<file path="config.mk">
export PLATFORM = asap7
export DESIGN_NAME = time_set_reg
export DESIGN_NICKNAME = d
export VERILOG_FILES = /design/src/rtl/time_pkg.sv /design/src/rtl/btn_repeat.sv /design/src/rtl/time_set_reg.sv
export SDC_FILE = /design/constraint.sdc
export NUM_CORES = 1
export LEC_CHECK = 0
export BUFFER_PORTS_ARGS = -buffer_cell BUFx2_ASAP7_75t_R
export CAP_MARGIN = 20
export CELL_PAD_IN_SITES_DETAIL_PLACEMENT = 1
export CELL_PAD_IN_SITES_GLOBAL_PLACEMENT = 1
export CORE_MARGIN = 1
export CORE_UTILIZATION = 30
export CORNER = WC
export CTS_BUF_LIST = BUFx16f_ASAP7_75t_R
export DETAILED_ROUTE_END_ITERATION = 8
export HOLD_SLACK_MARGIN = 3.0
export PLACE_DENSITY = 0.64
export SLEW_MARGIN = 20
export SYNTH_ARGS = -nofsm -noshare
export SYNTH_HDL_FRONTEND = slang
export SYNTH_SLANG_ARGS = --single-unit
</file>
<file path="constraint.sdc">
# times in ps, capacitances in fF
create_clock -name clk -period 640 [get_ports clk]
set_clock_uncertainty 5 [all_clocks]
set_input_delay 96 -clock clk [delete_from_list [all_inputs] [get_ports clk]]
set_output_delay 96 -clock clk [all_outputs]
set_load 1 [all_outputs]
</file>
<file path="src/rtl/time_pkg.sv">
// rtl/time_pkg.sv - shared field codes, FSM states and wrap arithmetic for time_set_reg
// Purpose : definitions shared by time_set_reg and its button helper.
// Contents: FLD_* field-select codes, state_e FSM encoding,
//           wrap_inc / wrap_dec modular step functions (32-bit, caller narrows).
package time_pkg;

  localparam logic [1:0] FLD_HR  = 2'd0;
  localparam logic [1:0] FLD_MIN = 2'd1;
  localparam logic [1:0] FLD_SEC = 2'd2;
  localparam logic [1:0] FLD_SUB = 2'd3;

  typedef enum logic [1:0] {
    ST_TRACK  = 2'd0,
    ST_EDIT   = 2'd1,
    ST_COMMIT = 2'd2
  } state_e;

  // Values already at or above the top legal value wrap to zero, so an
  // out-of-range field is pulled back into range by one press.
  function automatic logic [31:0] wrap_inc(input logic [31:0] value,
                                           input logic [31:0] modulus);
    if (value >= modulus - 32'd1) return 32'd0;
    return value + 32'd1;
  endfunction

  // Zero and any out-of-range value both land on the top legal value.
  function automatic logic [31:0] wrap_dec(input logic [31:0] value,
                                           input logic [31:0] modulus);
    if (value == 32'd0 || value >= modulus) return modulus - 32'd1;
    return value - 32'd1;
  endfunction

endpackage

</file>
<file path="src/rtl/btn_repeat.sv">
// rtl/btn_repeat.sv - button edge detect with hold-to-repeat step strobe
// Purpose: emits a one-cycle step strobe on a fresh press of btn, then again
//          REPEAT_DLY cycles after the press and every REPEAT_PER cycles while
//          the button stays held.
// Ports  : clk, reset (async, active-high)
//          btn   - debounced button level, synchronous to clk
//          clr   - drops any press in progress; a new rising edge is needed
//          step  - combinational one-cycle step request
module btn_repeat #(
  parameter int unsigned REPEAT_DLY = 50000000,
  parameter int unsigned REPEAT_PER = 10000000
) (
  input  logic clk,
  input  logic reset,
  input  logic btn,
  input  logic clr,
  output logic step
);

  localparam int unsigned CNT_MAX = (REPEAT_DLY > REPEAT_PER) ? REPEAT_DLY : REPEAT_PER;
  localparam int          CNT_W   = $clog2(CNT_MAX + 1);
  localparam logic [CNT_W-1:0] DLY_C = CNT_W'(REPEAT_DLY);
  localparam logic [CNT_W-1:0] PER_C = CNT_W'(REPEAT_PER);
  localparam logic [CNT_W-1:0] ONE_C = CNT_W'(1);

  logic             prev_q, prev_d;
  logic             active_q, active_d;   // a press seen by this channel is still held
  logic             rep_q, rep_d;         // initial delay done, now in repeat cadence
  logic [CNT_W-1:0] cnt_q, cnt_d;         // cycles since the last step
  logic [CNT_W-1:0] thresh;

  always_comb begin
    prev_d   = btn;
    active_d = active_q;
    rep_d    = rep_q;
    cnt_d    = cnt_q;
    step     = 1'b0;
    thresh   = rep_q ? PER_C : DLY_C;
    if (clr || !btn) begin
      active_d = 1'b0;
      rep_d    = 1'b0;
      cnt_d    = '0;
    end else if (!prev_q) begin
      step     = 1'b1;
      active_d = 1'b1;
      rep_d    = 1'b0;
      cnt_d    = ONE_C;
    end else if (active_q) begin
      if (cnt_q >= thresh) begin
        step  = 1'b1;
        rep_d = 1'b1;
        cnt_d = ONE_C;
      end else if (cnt_q != '1) begin
        cnt_d = cnt_q + ONE_C;
      end
    end
  end

  always_ff @(posedge clk or posedge reset) begin
    if (reset) begin
      prev_q   <= 1'b0;
      active_q <= 1'b0;
      rep_q    <= 1'b0;
      cnt_q    <= '0;
    end else begin
      prev_q   <= prev_d;
      active_q <= active_d;
      rep_q    <= rep_d;
      cnt_q    <= cnt_d;
    end
  end

endmodule

</file>
<file path="src/rtl/time_set_reg.sv">
// rtl/time_set_reg.sv - time register that tracks the counter or lets the user edit it
// Purpose: in TRACK mirrors the timekeeping counter fields; in EDIT freezes
//          them and steps the selected field with wrap and hold-to-repeat;
//          COMMIT raises load_pulse for one cycle so the counter adopts it.
// Ports  : clk, reset (async, active-high)
//          hr_in/min_in/sec_in/sub_in   - live counter fields
//          set_en, field_sel            - edit request and field to edit
//          inc_btn, dec_btn             - debounced step buttons
//          hr_out/min_out/sec_out/sub_out - registered fields
//          load_pulse, editing          - registered status
module time_set_reg
  import time_pkg::*;
#(
  parameter int unsigned DATA_W     = 14,
  parameter int unsigned HR_MOD     = 24,
  parameter int unsigned MIN_MOD    = 60,
  parameter int unsigned SEC_MOD    = 60,
  parameter int unsigned SUB_MOD    = 100,
  parameter int unsigned REPEAT_DLY = 50000000,
  parameter int unsigned REPEAT_PER = 10000000
) (
  input  logic              clk,
  input  logic              reset,
  input  logic [DATA_W-1:0] hr_in,
  input  logic [DATA_W-1:0] min_in,
  input  logic [DATA_W-1:0] sec_in,
  input  logic [DATA_W-1:0] sub_in,
  input  logic              set_en,
  input  logic [1:0]        field_sel,
  input  logic              inc_btn,
  input  logic              dec_btn,
  output logic [DATA_W-1:0] hr_out,
  output logic [DATA_W-1:0] min_out,
  output logic [DATA_W-1:0] sec_out,
  output logic [DATA_W-1:0] sub_out,
  output logic              load_pulse,
  output logic              editing
);

  localparam longint unsigned FIELD_TOP = (64'd1 << DATA_W);

  if (DATA_W < 1 || DATA_W > 32 ||
      HR_MOD < 1 || MIN_MOD < 1 || SEC_MOD < 1 || SUB_MOD < 1 ||
      64'(HR_MOD) > FIELD_TOP || 64'(MIN_MOD) > FIELD_TOP ||
      64'(SEC_MOD) > FIELD_TOP || 64'(SUB_MOD) > FIELD_TOP ||
      REPEAT_DLY < 1 || REPEAT_PER < 1) begin : g_param_check
    $error("time_set_reg: DATA_W must be 1..32, each MOD-1 must fit in DATA_W, repeat times >= 1");
  end

  state_e            state_q, state_d;
  logic              load_q, load_d;
  logic              editing_q, editing_d;
  logic [1:0]        sel_q;
  logic [DATA_W-1:0] fld_q [4];
  logic [DATA_W-1:0] fld_d [4];

  logic              rep_clr;
  logic              inc_step, dec_step;
  logic [DATA_W-1:0] sel_val, inc_val, dec_val;
  logic [31:0]       sel_mod;

  // Repeat history is only meaningful in EDIT; chords and a field change
  // mid-hold both force the user to press again before stepping resumes.
  assign rep_clr = (state_q != ST_EDIT) || (inc_btn && dec_btn) || (field_sel != sel_q);

  btn_repeat #(.REPEAT_DLY(REPEAT_DLY), .REPEAT_PER(REPEAT_PER)) u_inc (
    .clk   (clk),
    .reset (reset),
    .btn   (inc_btn),
    .clr   (rep_clr),
    .step  (inc_step)
  );

  btn_repeat #(.REPEAT_DLY(REPEAT_DLY), .REPEAT_PER(REPEAT_PER)) u_dec (
    .clk   (clk),
    .reset (reset),
    .btn   (dec_btn),
    .clr   (rep_clr),
    .step  (dec_step)
  );

  always_comb begin
    sel_val = fld_q[field_sel];
    unique case (field_sel)
      FLD_HR:  sel_mod = 32'(HR_MOD);
      FLD_MIN: sel_mod = 32'(MIN_MOD);
      FLD_SEC: sel_mod = 32'(SEC_MOD);
      FLD_SUB: sel_mod = 32'(SUB_MOD);
    endcase
    inc_val = DATA_W'(wrap_inc(32'(sel_val), sel_mod));
    dec_val = DATA_W'(wrap_dec(32'(sel_val), sel_mod));
  end

  always_comb begin
    state_d   = state_q;
    load_d    = 1'b0;
    editing_d = 1'b0;
    for (int i = 0; i < 4; i++) fld_d[i] = fld_q[i];
    unique case (state_q)
      ST_TRACK: begin
        if (set_en) begin
          state_d   = ST_EDIT;
          editing_d = 1'b1;
        end else begin
          fld_d[0] = hr_in;
          fld_d[1] = min_in;
          fld_d[2] = sec_in;
          fld_d[3] = sub_in;
        end
      end
      ST_EDIT: begin
        if (!set_en) begin
          state_d = ST_COMMIT;
          load_d  = 1'b1;
        end else begin
          editing_d = 1'b1;
          if (inc_step)      fld_d[field_sel] = inc_val;
          else if (dec_step) fld_d[field_sel] = dec_val;
        end
      end
      ST_COMMIT: state_d = ST_TRACK;
      default:   state_d = ST_TRACK;
    endcase
  end

  always_ff @(posedge clk or posedge reset) begin
    if (reset) begin
      state_q   <= ST_TRACK;
      load_q    <= 1'b0;
      editing_q <= 1'b0;
      sel_q     <= FLD_HR;
      for (int i = 0; i < 4; i++) fld_q[i] <= '0;
    end else begin
      state_q   <= state_d;
      load_q    <= load_d;
      editing_q <= editing_d;
      sel_q     <= field_sel;
      for (int i = 0; i < 4; i++) fld_q[i] <= fld_d[i];
    end
  end

  assign hr_out     = fld_q[0];
  assign min_out    = fld_q[1];
  assign sec_out    = fld_q[2];
  assign sub_out    = fld_q[3];
  assign load_pulse = load_q;
  assign editing    = editing_q;

endmodule
</file>
Word-level counts from Yosys, hierarchy flattened:

Cells that the tools add are included.

* bits of input ports: 63
* memories: 0
* bits in read-only memories: 0
* bits in writable memories: 0
* logic and storage cells: 128
* bits in registers: 120
* latch bits: 0

* mux-type cells: 58
* div/mod/pow operators: 0
* bitwise gates (word level): 1
* $add $sub $neg: 5
* multiply operators: 0
* equality and inequality tests: 21
* reduce and logical (&&, ||, !) cells: 21
* shift-type cells: 0
* magnitude comparators: 6

Operators by type and width (number)
* two-way mux 26 bit: 12
* two-way mux 56 bit: 4
* bitwise mux 56 bit: 2
* case mux 56 bit (2 select lines): 1
* two-way mux 14 bit: 7
* case mux 32 bit (3 select lines): 1
* greater-or-equal comparator 14 x 32 -> 1 bit: 2
* adder 26 x 1 -> 26 bit, second input constant: 2
* greater-or-equal comparator 26 bit: 2
* != test 26 bit, second input constant: 2
* subtractor 32 x 1 -> 32 bit, second input constant: 1
* binary-select mux 14 bit (select 2 bit): 1
* demux 14 bit (select 2 bit): 1
* two-way mux 1 bit: 26
* != test 3 bit, second input constant: 5
* adder 14 x 1 -> 14 bit, second input constant: 1
* logical NOT 14 bit: 1
* subtractor 14 x 1 -> 14 bit, second input constant: 1
* != test 2 bit, second input constant: 6
* AND reduction 2 bit: 5
* != test 4 bit, second input constant: 2
* logical OR 1 bit: 5
* equality test 2 x 1 -> 1 bit, second input constant: 2
* equality test 2 bit, second input constant: 2
* other kinds (13): 18

Logic depth before layout (Yosys ltp):

Gate-level depths: netlist (run 1).

* depth in word-level cells: 13
* mapped depth: 12
* depth with buffers taken out: 9

Hierarchy:

Synthesis (run 1) repeated with hierarchy kept, for this count alone.

* cells, all modules: 747
* area total of the unflattened synthesis: 105.792 µm²

Modules (own cells, without submodules)
* time_set_reg: seq. area each 23.503 µm², area an instance 58.116 µm², times used 1, cells each 427
* btn_repeat: seq. area each 10.993 µm², area an instance 23.838 µm², times used 2, cells each 160

Least setup slack after synthesis (run 1):

No wires, ideal clock.

* path kind: register -> register
* start point: register state_q[0]
* end point: register u_inc.cnt_q[16]
* stages on the path, launching flop included: 11
* path slack: -10.2 ps
* arrival time: 611.9 ps
* buffers on the path: 1
* required time: 601.7 ps
* cells stage by stage: DFFASRHQNx1 INVx1 AND5x1 AO31x2 OR5x1 OR3x1 OR3x1 OR3x1 NAND2x1 OA211x2 BUFx2

* word-level cells in the longest chain between the ends: 6
* elaborated cells on any way between the ends: 8

Ends and longest elaborated chain
* from (decl): line time_set_reg.sv:50 `state_e state_q, state_d;`
* from (signal assigned): line time_set_reg.sv:134 `state_q <= state_d;`
* != test 2 x 1 -> 1 bit (*): line time_set_reg.sv:64 `assign rep_clr = (state_q != ST_EDIT) || (inc_btn && dec_btn) || (field_sel != sel_q);`
* logical OR 1 bit (*) (2 in a row): line time_set_reg.sv:64
* logical OR 1 bit (*): line btn_repeat.sv:39 `if (clr || !btn) begin`
* != test 4 bit (no line) / != test 3 bit (equally long branches)
* AND reduction 2 bit (no line)
* to (signal assigned): line btn_repeat.sv:69 `cnt_q <= cnt_d;`
* to (decl): line btn_repeat.sv:29 `logic [CNT_W-1:0] cnt_q, cnt_d;`

Every way passes the cells marked *; elsewhere a longest branch is shown, timed or not.
A chain may end at the register's enable or synchronous reset.

Worst setup path after layout (run 1):

* start point: register u_dec.rep_q
* end point: register fld_q (netlist bit sec_out[5])

* word-level cells in the longest chain between the ends: 8

Ends and longest elaborated chain
* from (decl): line btn_repeat.sv:28 `logic rep_q, rep_d;`
* from (signal assigned): line btn_repeat.sv:68 `rep_q <= rep_d;`
* two-way mux 26 bit: line btn_repeat.sv:38 `thresh = rep_q ? PER_C : DLY_C;`
* greater-or-equal comparator 26 bit: line btn_repeat.sv:49 `if (cnt_q >= thresh) begin`
* two-way mux 1 bit: line btn_repeat.sv:49
* two-way mux 1 bit: line btn_repeat.sv:48 `end else if (active_q) begin`
* two-way mux 1 bit: line btn_repeat.sv:43 `end else if (!prev_q) begin`
* two-way mux 1 bit: line btn_repeat.sv:39
* != test 3 bit (no line)
* AND reduction 4 bit (no line)
* to (decl): line time_set_reg.sv:54 `logic [DATA_W-1:0] fld_q [4];`

No other way between the ends.

==> reports/qor.yml, run 1 <==
floorplan:
  io_pins: 121
  die-height_um: 20.5
  start_util_pct: 30.3
  row_count: 68
  fp.dieArea_um2: 419
  die_w_um: 20.5
  core_um2: 338
timing:
  finalMaxSlewViolations: 0
  tightestPinTransition_ps: 209
  rsz0062_at_grt: "yes"
  fin_crit_ps: 634
  hold_viol: 0
  fmax_mhz: 1580
  setup_viol: 0
  relSlewSlack_pct: 34.7
  period_share_pct: 99.1
final_layout:
  fin_util_pct: 39.3
  finalNonFillerCells: 1187
  nets: 1102
  final_layout_size_suffix_gt1_share_pct: 39.1
  syn2layout_area_growth_pct: 29.7
  num_antenna_cells: 0
  design_area_um2: 133
power:
  p_sw_uw: 158
  p_leak_uw: 1.38
  peakVddDrop_v: 0.00232
  pwr-share-seq_pct: 31.0
  pwr-share-comb_pct: 24.4
  sw_frac_of_total_pct: 30.6
  powerDensity_mw_per_mm2: 3880
  p_int_uw: 356
  pwr-share-clk_pct: 44.6
clock_tree:
  numCtsBuffers: 17
  cts.htree.levels: 4
  clkLatencyLatePin_ps: 83
  cts_root_buffer: "BUFx16f"
  clk_pin_slew_ps: 17
  numClockSinks: 120
  cts.path.max_buffers: 2
  cts_tree: "done"
  cts_hold_buf: 0
hold_path:
  hold_class: "primary input to async pin"
yosys:
  dominantRegCellSynth: "DFFASRHQNx1"
  async_flop_share_pct: 100
  yosysUniqueCellTypes: 37
  ys_warn_count: 1
  ys_seq_area_share_pct: 44.4
  avgSynthCellArea_um2: 0.145
  synth_cells: 708
  synth_area_um2: 102
  ys_ff_latch: 120
setup_path:
  r2r_setup_slack_ps: 6
  critical_path.max_fanout: 7
  arrival_ps: 676
  crit_type: "flip-flop to flip-flop"
  start_kind: "flip-flop"
  crit_required_ps: 682
  r2r_start: "u_dec.rep_q"
  crit_end: "sec_out[5]"
  rr_worst_depth: 11
  crit_path_end_kind: "flip-flop"
  crit_start: "u_dec.rep_q"
  r2r-end: "sec_out[5]"
route:
  viasPerCell: 6.86
  dr_total_vias: 8138
  wirelength_mm: 2.67
  drtIter0Drc: 213
  wl_per_cell_um: 2.25
  drtPass1Iterations: 3
  ant_nets: 0
  drcViolationCount: 0
global_route:
  grt_pass1_vias: 7803
  grt_usage_pct: 7.86
  grt_overflow_total: 0
  grt_pass1_wl_mm: 4.09
  grt_max_degree: 81
placement:
  io_buffers: 120
  place_area_um2: 125
  hpwl_mm: 2.05
  gp_congestion: 0.571
  dp.cells: 1146
run:
  drv_cap: 0
status:
  status: "finished clean"
-- metrics by stage --
stage          setup WS [ps]  TNS (ps)  power (µW)  hold WS [ps]
2_1_floorplan          -7.04     -7.04         241          72.1
3_3_place_gp           -30.4      -463         286          99.9
3_5_place_dp           -33.7      -515         286           101
4_1_cts                0.730         0         519          20.7
5_1_grt                -15.0      -140         535          17.1
6_report                5.57         0         515          21.6
-- final cells by class --
type | instances | area (µm²)
Tie cell | 120 | 5.25
Multi-Input combinational cell | 470 | 50.2
Sequential cell | 120 | 45.5
Tap cell | 136 | 3.97
Fill cell | 2056 | 205
Inverter | 81 | 3.63
Clock buffer | 17 | 5.45
Timing Repair Buffer | 229 | 17.9
Clock inverter | 14 | 0.875
-- power groups by stage --
stage          registers (µW)  logic (µW)  clock network, µW
2_1_floorplan             160        80.9                  0
6_report                  160         126                230
3_5_place_dp              162         125                  0
4_1_cts                   160         126                234
5_1_grt                   161         133                241
3_3_place_gp              162         125                  0
-- cell families (layout without fill, tap and decap cells) --
logic type | Yosys count | in the layout | synth area share [%]
adders and majority gates | 2 | 2 | 0.256
AOI/OAI and AO/OA | 187 | 187 | 22.1
buffers and inverters | 117 | 341 | 6.51
DFF | 120 | 120 | 44.4
other | 1 | 120 | 0.0427
xor gates and xnor gates | 26 | 26 | 4.09
and+or+nand+nor | 255 | 255 | 22.5
-- state kept, by name (all words and copies together) (netlist names), 2 cells and up --
name / cells
sec_out: 14
min_out: 14
u_inc.cnt_q: 26
u_dec.cnt_q: 26
state_q: 2
sub_out: 14
sel_q: 2
hr_out: 14
-- layout by cell type, fill, tap and decap left out, drive strengths merged --
cell type  synthesis  routed
AO221             17      17
AO22              36      36
AOI21              8       8
AND2              30      30
OR2               29      29
BUF               36     246
MAJ                2       2
AND5               2       2
OR3               32      32
AND3              64      64
NAND2             51      51
AO21              23      23
OAI21             22      22
TIEHI              1     120
XOR2              15      15
AO31               3       3
OR4               17      17
OR5                5       5
INV               81      95
XNOR2             11      11
OA211             32      32
OA21              25      25
OA22               1       1
NOR2              11      11
NAND3              2       2
OA31               1       1
AND4              12      12
DFFASRHQN        120     120
AOI221             2       2
AOI22              3       3
AOI211             2       2
AO32              12      12
-- synthesized netlist by cell type, types with 15 or more instances --
master,n,area [µm²]
INVx1,80,3.50
AND3x1,64,5.60
AO22x1,36,4.72
NAND2x1,51,4.46
OA21x2,25,2.55
OR3x1,32,2.80
OR4x1,17,1.74
OAI21x1,22,2.57
BUFx2,31,2.26
AO221x1,17,2.48
XOR2x2,15,2.41
AND2x2,30,2.62
OR2x2,29,2.54
AO21x1,23,2.01
DFFASRHQNx1,120,45.5
OA211x2,32,3.73
-- critical path, cell delays in order, from the launching register on --
cell and delay (ps):
DFFASRHQNx1 111, BUFx3 47, OA21x2 37, OR4x1 57, AO21x1 41, AOI22x1 28, OA211x2 51, OA31x2 43
OA21x2 52, BUFx3 44, AND3x1 43, AO221x1 34
-- repair_timing --
item / 4_1_cts / 5_1_grt
setup buffers: 5 / 3
gates resized for setup: 1 / 3
pin swaps: 1 / 3
endpoints found under the setup margin: 21 / 21
hold endpoints to repair: 0 / 0
-- layer usage --
layer,GRT usage [%],up-vias,wire length [µm]
M1,-,3062,-
M4,2.02,85,203
M6,0,0,0
M5,2.51,0,99
M7,0,-,0
M2,17.4,4636,1020
M3,16.4,355,1340
-- worst min path at each step --
stage                        start              to  slack [ps]  cells after the start
floorplan             field_sel[0]        sel_q[0]          72                      0
CTS                   field_sel[1]        sel_q[1]          21                      1
detailed placement  u_dec.cnt_q[3]  u_dec.cnt_q[3]         101                      2
global placement    u_dec.cnt_q[3]  u_dec.cnt_q[3]         100                      2
finish                       reset      sub_out[8]          22                      2
global route                 reset      sub_out[8]          17                      2
(Power assumes the default switching activity.)
==> run 2: changes to the inputs <==
--- a/config.mk
+++ b/config.mk
@@ -7,15 +7,13 @@
 export LEC_CHECK = 0
 export BUFFER_PORTS_ARGS = -buffer_cell BUFx2_ASAP7_75t_R
 export CAP_MARGIN = 20
-export CELL_PAD_IN_SITES_DETAIL_PLACEMENT = 1
-export CELL_PAD_IN_SITES_GLOBAL_PLACEMENT = 1
 export CORE_MARGIN = 1
-export CORE_UTILIZATION = 30
+export CORE_UTILIZATION = 40
 export CORNER = WC
 export CTS_BUF_LIST = BUFx16f_ASAP7_75t_R
 export DETAILED_ROUTE_END_ITERATION = 8
 export HOLD_SLACK_MARGIN = 3.0
-export PLACE_DENSITY = 0.64
+export PLACE_DENSITY = 0.67
 export SLEW_MARGIN = 20
 export SYNTH_ARGS = -nofsm -noshare
 export SYNTH_HDL_FRONTEND = slang
==> reports/qor.yml, run 2 (synthesized netlist as in run 1, its figures left out) <==
hold_path:
  min_to: "u_dec.prev_q"
  hold_class: "primary input to flip-flop"
  hold_start: "dec_btn"
  holdPathStages: 1
clock_tree:
  cts_hold_buf: 0
  clk_pin_slew_ps: 15
  cts.htree.levels: 4
  cts.path.max_buffers: 2
  cts_tree: "done"
  clkLatencyLatePin_ps: 85
  numCtsBuffers: 17
  numClockSinks: 120
  cts_root_buffer: "BUFx16f"
final_layout:
  design_area_um2: 132
  top_regs: "u_dec.cnt_q x26, u_inc.cnt_q x26"
  layout_commonest_cell: "BUFx2"
  num_antenna_cells: 0
  nets: 1100
  final_layout_size_suffix_gt1_share_pct: 38.8
  syn2layout_area_growth_pct: 29.1
  most-common-layout-cells: "206 x BUFx2, 120 x DFFASRHQNx1, 120 x TIEHIx1"
timing:
  tightestPinTransition_ps: 196
  whs_ps: 21.2
  finalMaxSlewViolations: 0
  fmax_mhz: 1580
  fin_crit_ps: 631
  hold_viol: 0
  rsz0062_at_grt: "yes"
  setup_viol: 0
  period_share_pct: 98.6
  relSlewSlack_pct: 38.7
placement:
  place_area_um2: 124
  hpwl_mm: 1.85
  gp_congestion: 0.606
  io_buffers: 120
setup_path:
  rr_worst_depth: 11
  crit_required_ps: 681
  slowest_stage: "DFFASRHQNx1"
  r2r-end: "sub_out[3]"
  crit_chain: "BUFx3 -> OA21x2 -> OR4x1 -> AO21x1 -> AOI22x1 -> OA211x2 -> OA31x2 -> OA21x2 -> BUFx3 -> AND3x1 -> AO221x1"
  cp.buffers_inverters: 2
  arrival_ps: 672
  critPathTopFamily: "compound AO/OA/AOI/OAI gates"
  start_kind: "flip-flop"
  crit_cells: 11
  max_stage_delay_ps: 109
  r2r_start: "u_dec.rep_q"
  crit_type: "flip-flop to flip-flop"
  r2r_setup_slack_ps: 9
  crit_path_end_kind: "flip-flop"
  critical_path.max_fanout: 8
route:
  dr_total_vias: 8215
  drtPass1Iterations: 4
  ant_nets: 0
  wl_per_cell_um: 2.08
  wirelength_mm: 2.42
  viasPerCell: 7.06
  drcViolationCount: 0
  drtIter0Drc: 219
floorplan:
  die_w_um: 18.0
  start_util_pct: 41.0
  io_pins: 121
  row_count: 58
  die-height_um: 18.0
  core_um2: 249
  fp.dieArea_um2: 324
power:
  peakVddDrop_v: 0.00253
  powerDensity_mw_per_mm2: 3880
  p_leak_uw: 1.38
global_route:
  grt_max_degree: 82
  grt_pass1_vias: 7388
  grt_pass1_wl_mm: 3.70
  grt_usage_pct: 8.92
  grt_overflow_total: 0
run:
  drv_cap: 0
status:
  status: "finished clean"
[run 2: worst register-to-register path, stage delays in order, from the launching register on]
cell and delay [ps]:
DFFASRHQNx1 109, BUFx3 46, OA21x2 37, OR4x1 57, AO21x1 42, AOI22x1 28
OA211x2 50, OA31x2 45, OA21x2 57, BUFx3 45, AND3x1 39, AO221x1 32
[run 2: cell type report]
type | count | area, µm²
multi-input combinational | 470 | 50.3
clock inverter | 13 | 0.846
clock buffer | 17 | 5.45
fill | 1377 | 117
tap | 116 | 3.38
tie | 120 | 5.25
sequential | 120 | 45.5
inverter | 81 | 3.63
timing repair buffer | 227 | 17.8
[run 2: stage by stage]
stage | cells | worst slack (ps) | setup TNS [ps] | util, % | power (µW)
2_1_floorplan | 827 | -7.04 | -7.04 | - | 241
3_3_place_gp | 1124 | -32.0 | -451 | 49.9 | 284
3_5_place_dp | 1124 | -40.1 | -575 | 49.9 | 284
4_1_cts | 1154 | 4.18 | 0 | 52.4 | 513
5_1_grt | 1164 | -0.733 | -0.733 | 53.0 | 529
6_report | 1164 | 8.82 | 0 | 53.0 | 512
[run 2: worst max-delay path by stage]
stage                               from              end  slack, ps
final                        u_dec.rep_q       sub_out[3]          9
after global routing         u_inc.rep_q       sub_out[4]       -0.7
after global placement      field_sel[0]       sec_out[5]        -32
after CTS                    u_inc.rep_q  u_inc.cnt_q[22]          4
after detailed placement    field_sel[0]       sub_out[5]        -40
after floorplan           u_dec.cnt_q[0]  u_dec.cnt_q[24]         -7
[run 2: timing repair]
action                     4_1_cts  5_1_grt
gates resized for setup          0        6
setup endpoints to repair        0       27
setup buffers                    0        8
[run 2: routing by layer]
metal / track usage (%) / wire [µm]
M6: 0 / 0
M5: 3.11 / 104
M3: 18.0 / 1200
M2: 20.4 / 872
M7: 0 / 4
M4: 2.22 / 240
[run 2: power breakdown]
part	internal (µW)	total (µW)	switching, µW	leakage [µW]
registers	148	160	11.2	0.253
logic	61.2	125	62.3	0.994
clock network	147	228	81.3	0.132
==> run 3: changes to the inputs <==
--- a/config.mk
+++ b/config.mk
@@ -5,15 +5,15 @@
 export SDC_FILE = /design/constraint.sdc
 export NUM_CORES = 1
 export LEC_CHECK = 0
-export BUFFER_PORTS_ARGS = -buffer_cell BUFx2_ASAP7_75t_R
 export CAP_MARGIN = 20
 export CORE_MARGIN = 1
 export CORE_UTILIZATION = 40
 export CORNER = WC
 export CTS_BUF_LIST = BUFx16f_ASAP7_75t_R
 export DETAILED_ROUTE_END_ITERATION = 8
+export DONT_BUFFER_PORTS = 1
 export HOLD_SLACK_MARGIN = 3.0
-export PLACE_DENSITY = 0.67
+export PLACE_DENSITY = 0.63
 export SLEW_MARGIN = 20
 export SYNTH_ARGS = -nofsm -noshare
 export SYNTH_HDL_FRONTEND = slang
==> reports/qor.yml, run 3 (synthesized netlist as in run 1, its figures left out) <==
setup_path:
  crit_type: "flip-flop to flip-flop"
  start_kind: "flip-flop"
  crit_required_ps: 682
  r2r_setup_slack_ps: 13
  r2r_start: "u_dec.cnt_q[6]"
  rr_worst_depth: 8
  r2r-end: "u_dec.cnt_q[24]"
  crit_path_end_kind: "flip-flop"
  critical_path.max_fanout: 3
  arrival_ps: 670
hold_path:
  holdPathStages: 1
  hold_start: "set_en"
  hold_class: "primary input to flip-flop"
  min_to: "editing"
timing:
  setup_slack_ps: 12.6
  setup_viol: 0
  fmax_mhz: 1590
  tightestPinTransition_ps: 231
  hold_viol: 0
  rsz0062_at_grt: "yes"
  whs_ps: 8.77
  period_share_pct: 98.0
  relSlewSlack_pct: 27.9
  fin_crit_ps: 627
  finalMaxSlewViolations: 0
global_route:
  grt_max_degree: 71
  grt_usage_pct: 8.65
  grt_overflow_total: 0
  grt_pass1_wl_mm: 3.56
  grt_pass1_vias: 6819
run:
  drv_cap: 0
route:
  dr_total_vias: 7580
  drtIter0Drc: 218
  viasPerCell: 7.58
  wl_per_cell_um: 2.34
  m3_length_mm: 1.13
  wirelength_mm: 2.34
  wl_m4_um: 253
  wl_m2_um: 844
  ant_nets: 0
  drtPass1Iterations: 4
  drcViolationCount: 0
  maxUsedRoutingLayer: "M5"
final_layout:
  syn2layout_area_growth_pct: 17.2
  num_antenna_cells: 0
  final_layout_size_suffix_gt1_share_pct: 27.6
  most-common-layout-cells: "120 x DFFASRHQNx1, 120 x TIEHIx1, 78 x INVx1"
  fin_util_pct: 48.1
  top_regs: "u_dec.cnt_q x26, u_inc.cnt_q x26"
  nets: 934
clock_tree:
  clkLatencyLatePin_ps: 86
  clk_pin_slew_ps: 18
  numClockSinks: 120
  cts_tree: "done"
  cts.htree.levels: 4
  cts_root_buffer: "BUFx16f"
  cts.path.max_buffers: 2
  numCtsBuffers: 17
placement:
  place_ws_ps: -3.97
  io_buffers: 0
  hpwl_mm: 1.70
  gp_congestion: 0.562
floorplan:
  fp.dieArea_um2: 324
  die-height_um: 18.0
  row_count: 58
  io_pins: 121
  core_um2: 249
  die_w_um: 18.0
  start_util_pct: 41.0
power:
  powerDensity_mw_per_mm2: 4180
  power.total_uw: 501
  peakVddDrop_v: 0.00262
  p_leak_uw: 1.18
status:
  status: "finished clean"
run 3: cell types whose count changed in the layout (fill, tap and decap cells not counted), sizes merged:
cell	delta
CKINVDC	+2
BUF	-166
run 3: metrics by stage:
stage / TNS [ps] / instances / cell area [µm²]
after floorplan: -7.04 / 827 / 108
after global placement: -9.16 / 960 / 112
after detailed placement: -9.36 / 960 / 112
after CTS: 0 / 996 / 120
after global routing: -2.15 / 1000 / 120
final: 0 / 1000 / 120
run 3: per-layer routing:
| metal | GRT usage [%] | up-vias |
|---|---|---|
| M1 | - | 2727 |
| M2 | 19.9 | 4267 |
| M3 | 17.2 | 480 |
| M4 | 2.60 | 106 |
| M5 | 2.81 | 0 |
| M6 | 0 | 0 |
| M7 | 0 | - |
run 3: layout make-up:
| cell class | count | area [µm²] |
|---|---|---|
| clock buffer | 17 | 5.45 |
| multi-input combinational | 470 | 50.2 |
| tie | 120 | 5.25 |
| tap | 116 | 3.38 |
| timing repair buffer | 61 | 4.74 |
| inverter | 81 | 3.63 |
| sequential | 120 | 45.5 |
| fill | 1275 | 129 |
| clock inverter | 15 | 1.91 |
run 3: worst max-delay path, cell delays in order, from the launching register on:
cell         delay (ps)
DFFASRHQNx1          96
OR5x1                79
OR5x1                85
OR5x1                81
OR3x1                55
OR3x1                50
OR3x1                58
XOR2x2               54
AND2x2               28
run 3: where the power goes:
group | internal (µW) | leakage (µW) | switching (µW)
sequential | 148 | 0.253 | 10.2
clock | 153 | 0.145 | 96.0
combinational | 39.2 | 0.778 | 53.3
total | 341 | 1.18 | 160
run 3: worst max path at each step:
| stage | from | end | slack, ps | cells past startpoint |
|---|---|---|---|---|
| floorplan | u_dec.cnt_q[0] | u_dec.cnt_q[24] | -7 | 8 |
| global placement | field_sel[1] | sec_out[5] | -4 | 9 |
| detailed placement | field_sel[1] | min_out[5] | -4 | 9 |
| global route | u_dec.cnt_q[6] | u_dec.cnt_q[24] | -2 | 8 |
| CTS | u_dec.cnt_q[4] | u_dec.cnt_q[24] | 3 | 8 |
| finish | u_dec.cnt_q[6] | u_dec.cnt_q[24] | 13 | 8 |
run 3: what timing repair did:
action | CTS | global route
setup buffers | 0 | 4
resized for setup | 0 | 1
setup endpoints to repair | 0 | 24
hold buffers | 4 | 0
endpoints found under the hold margin | 4 | 0
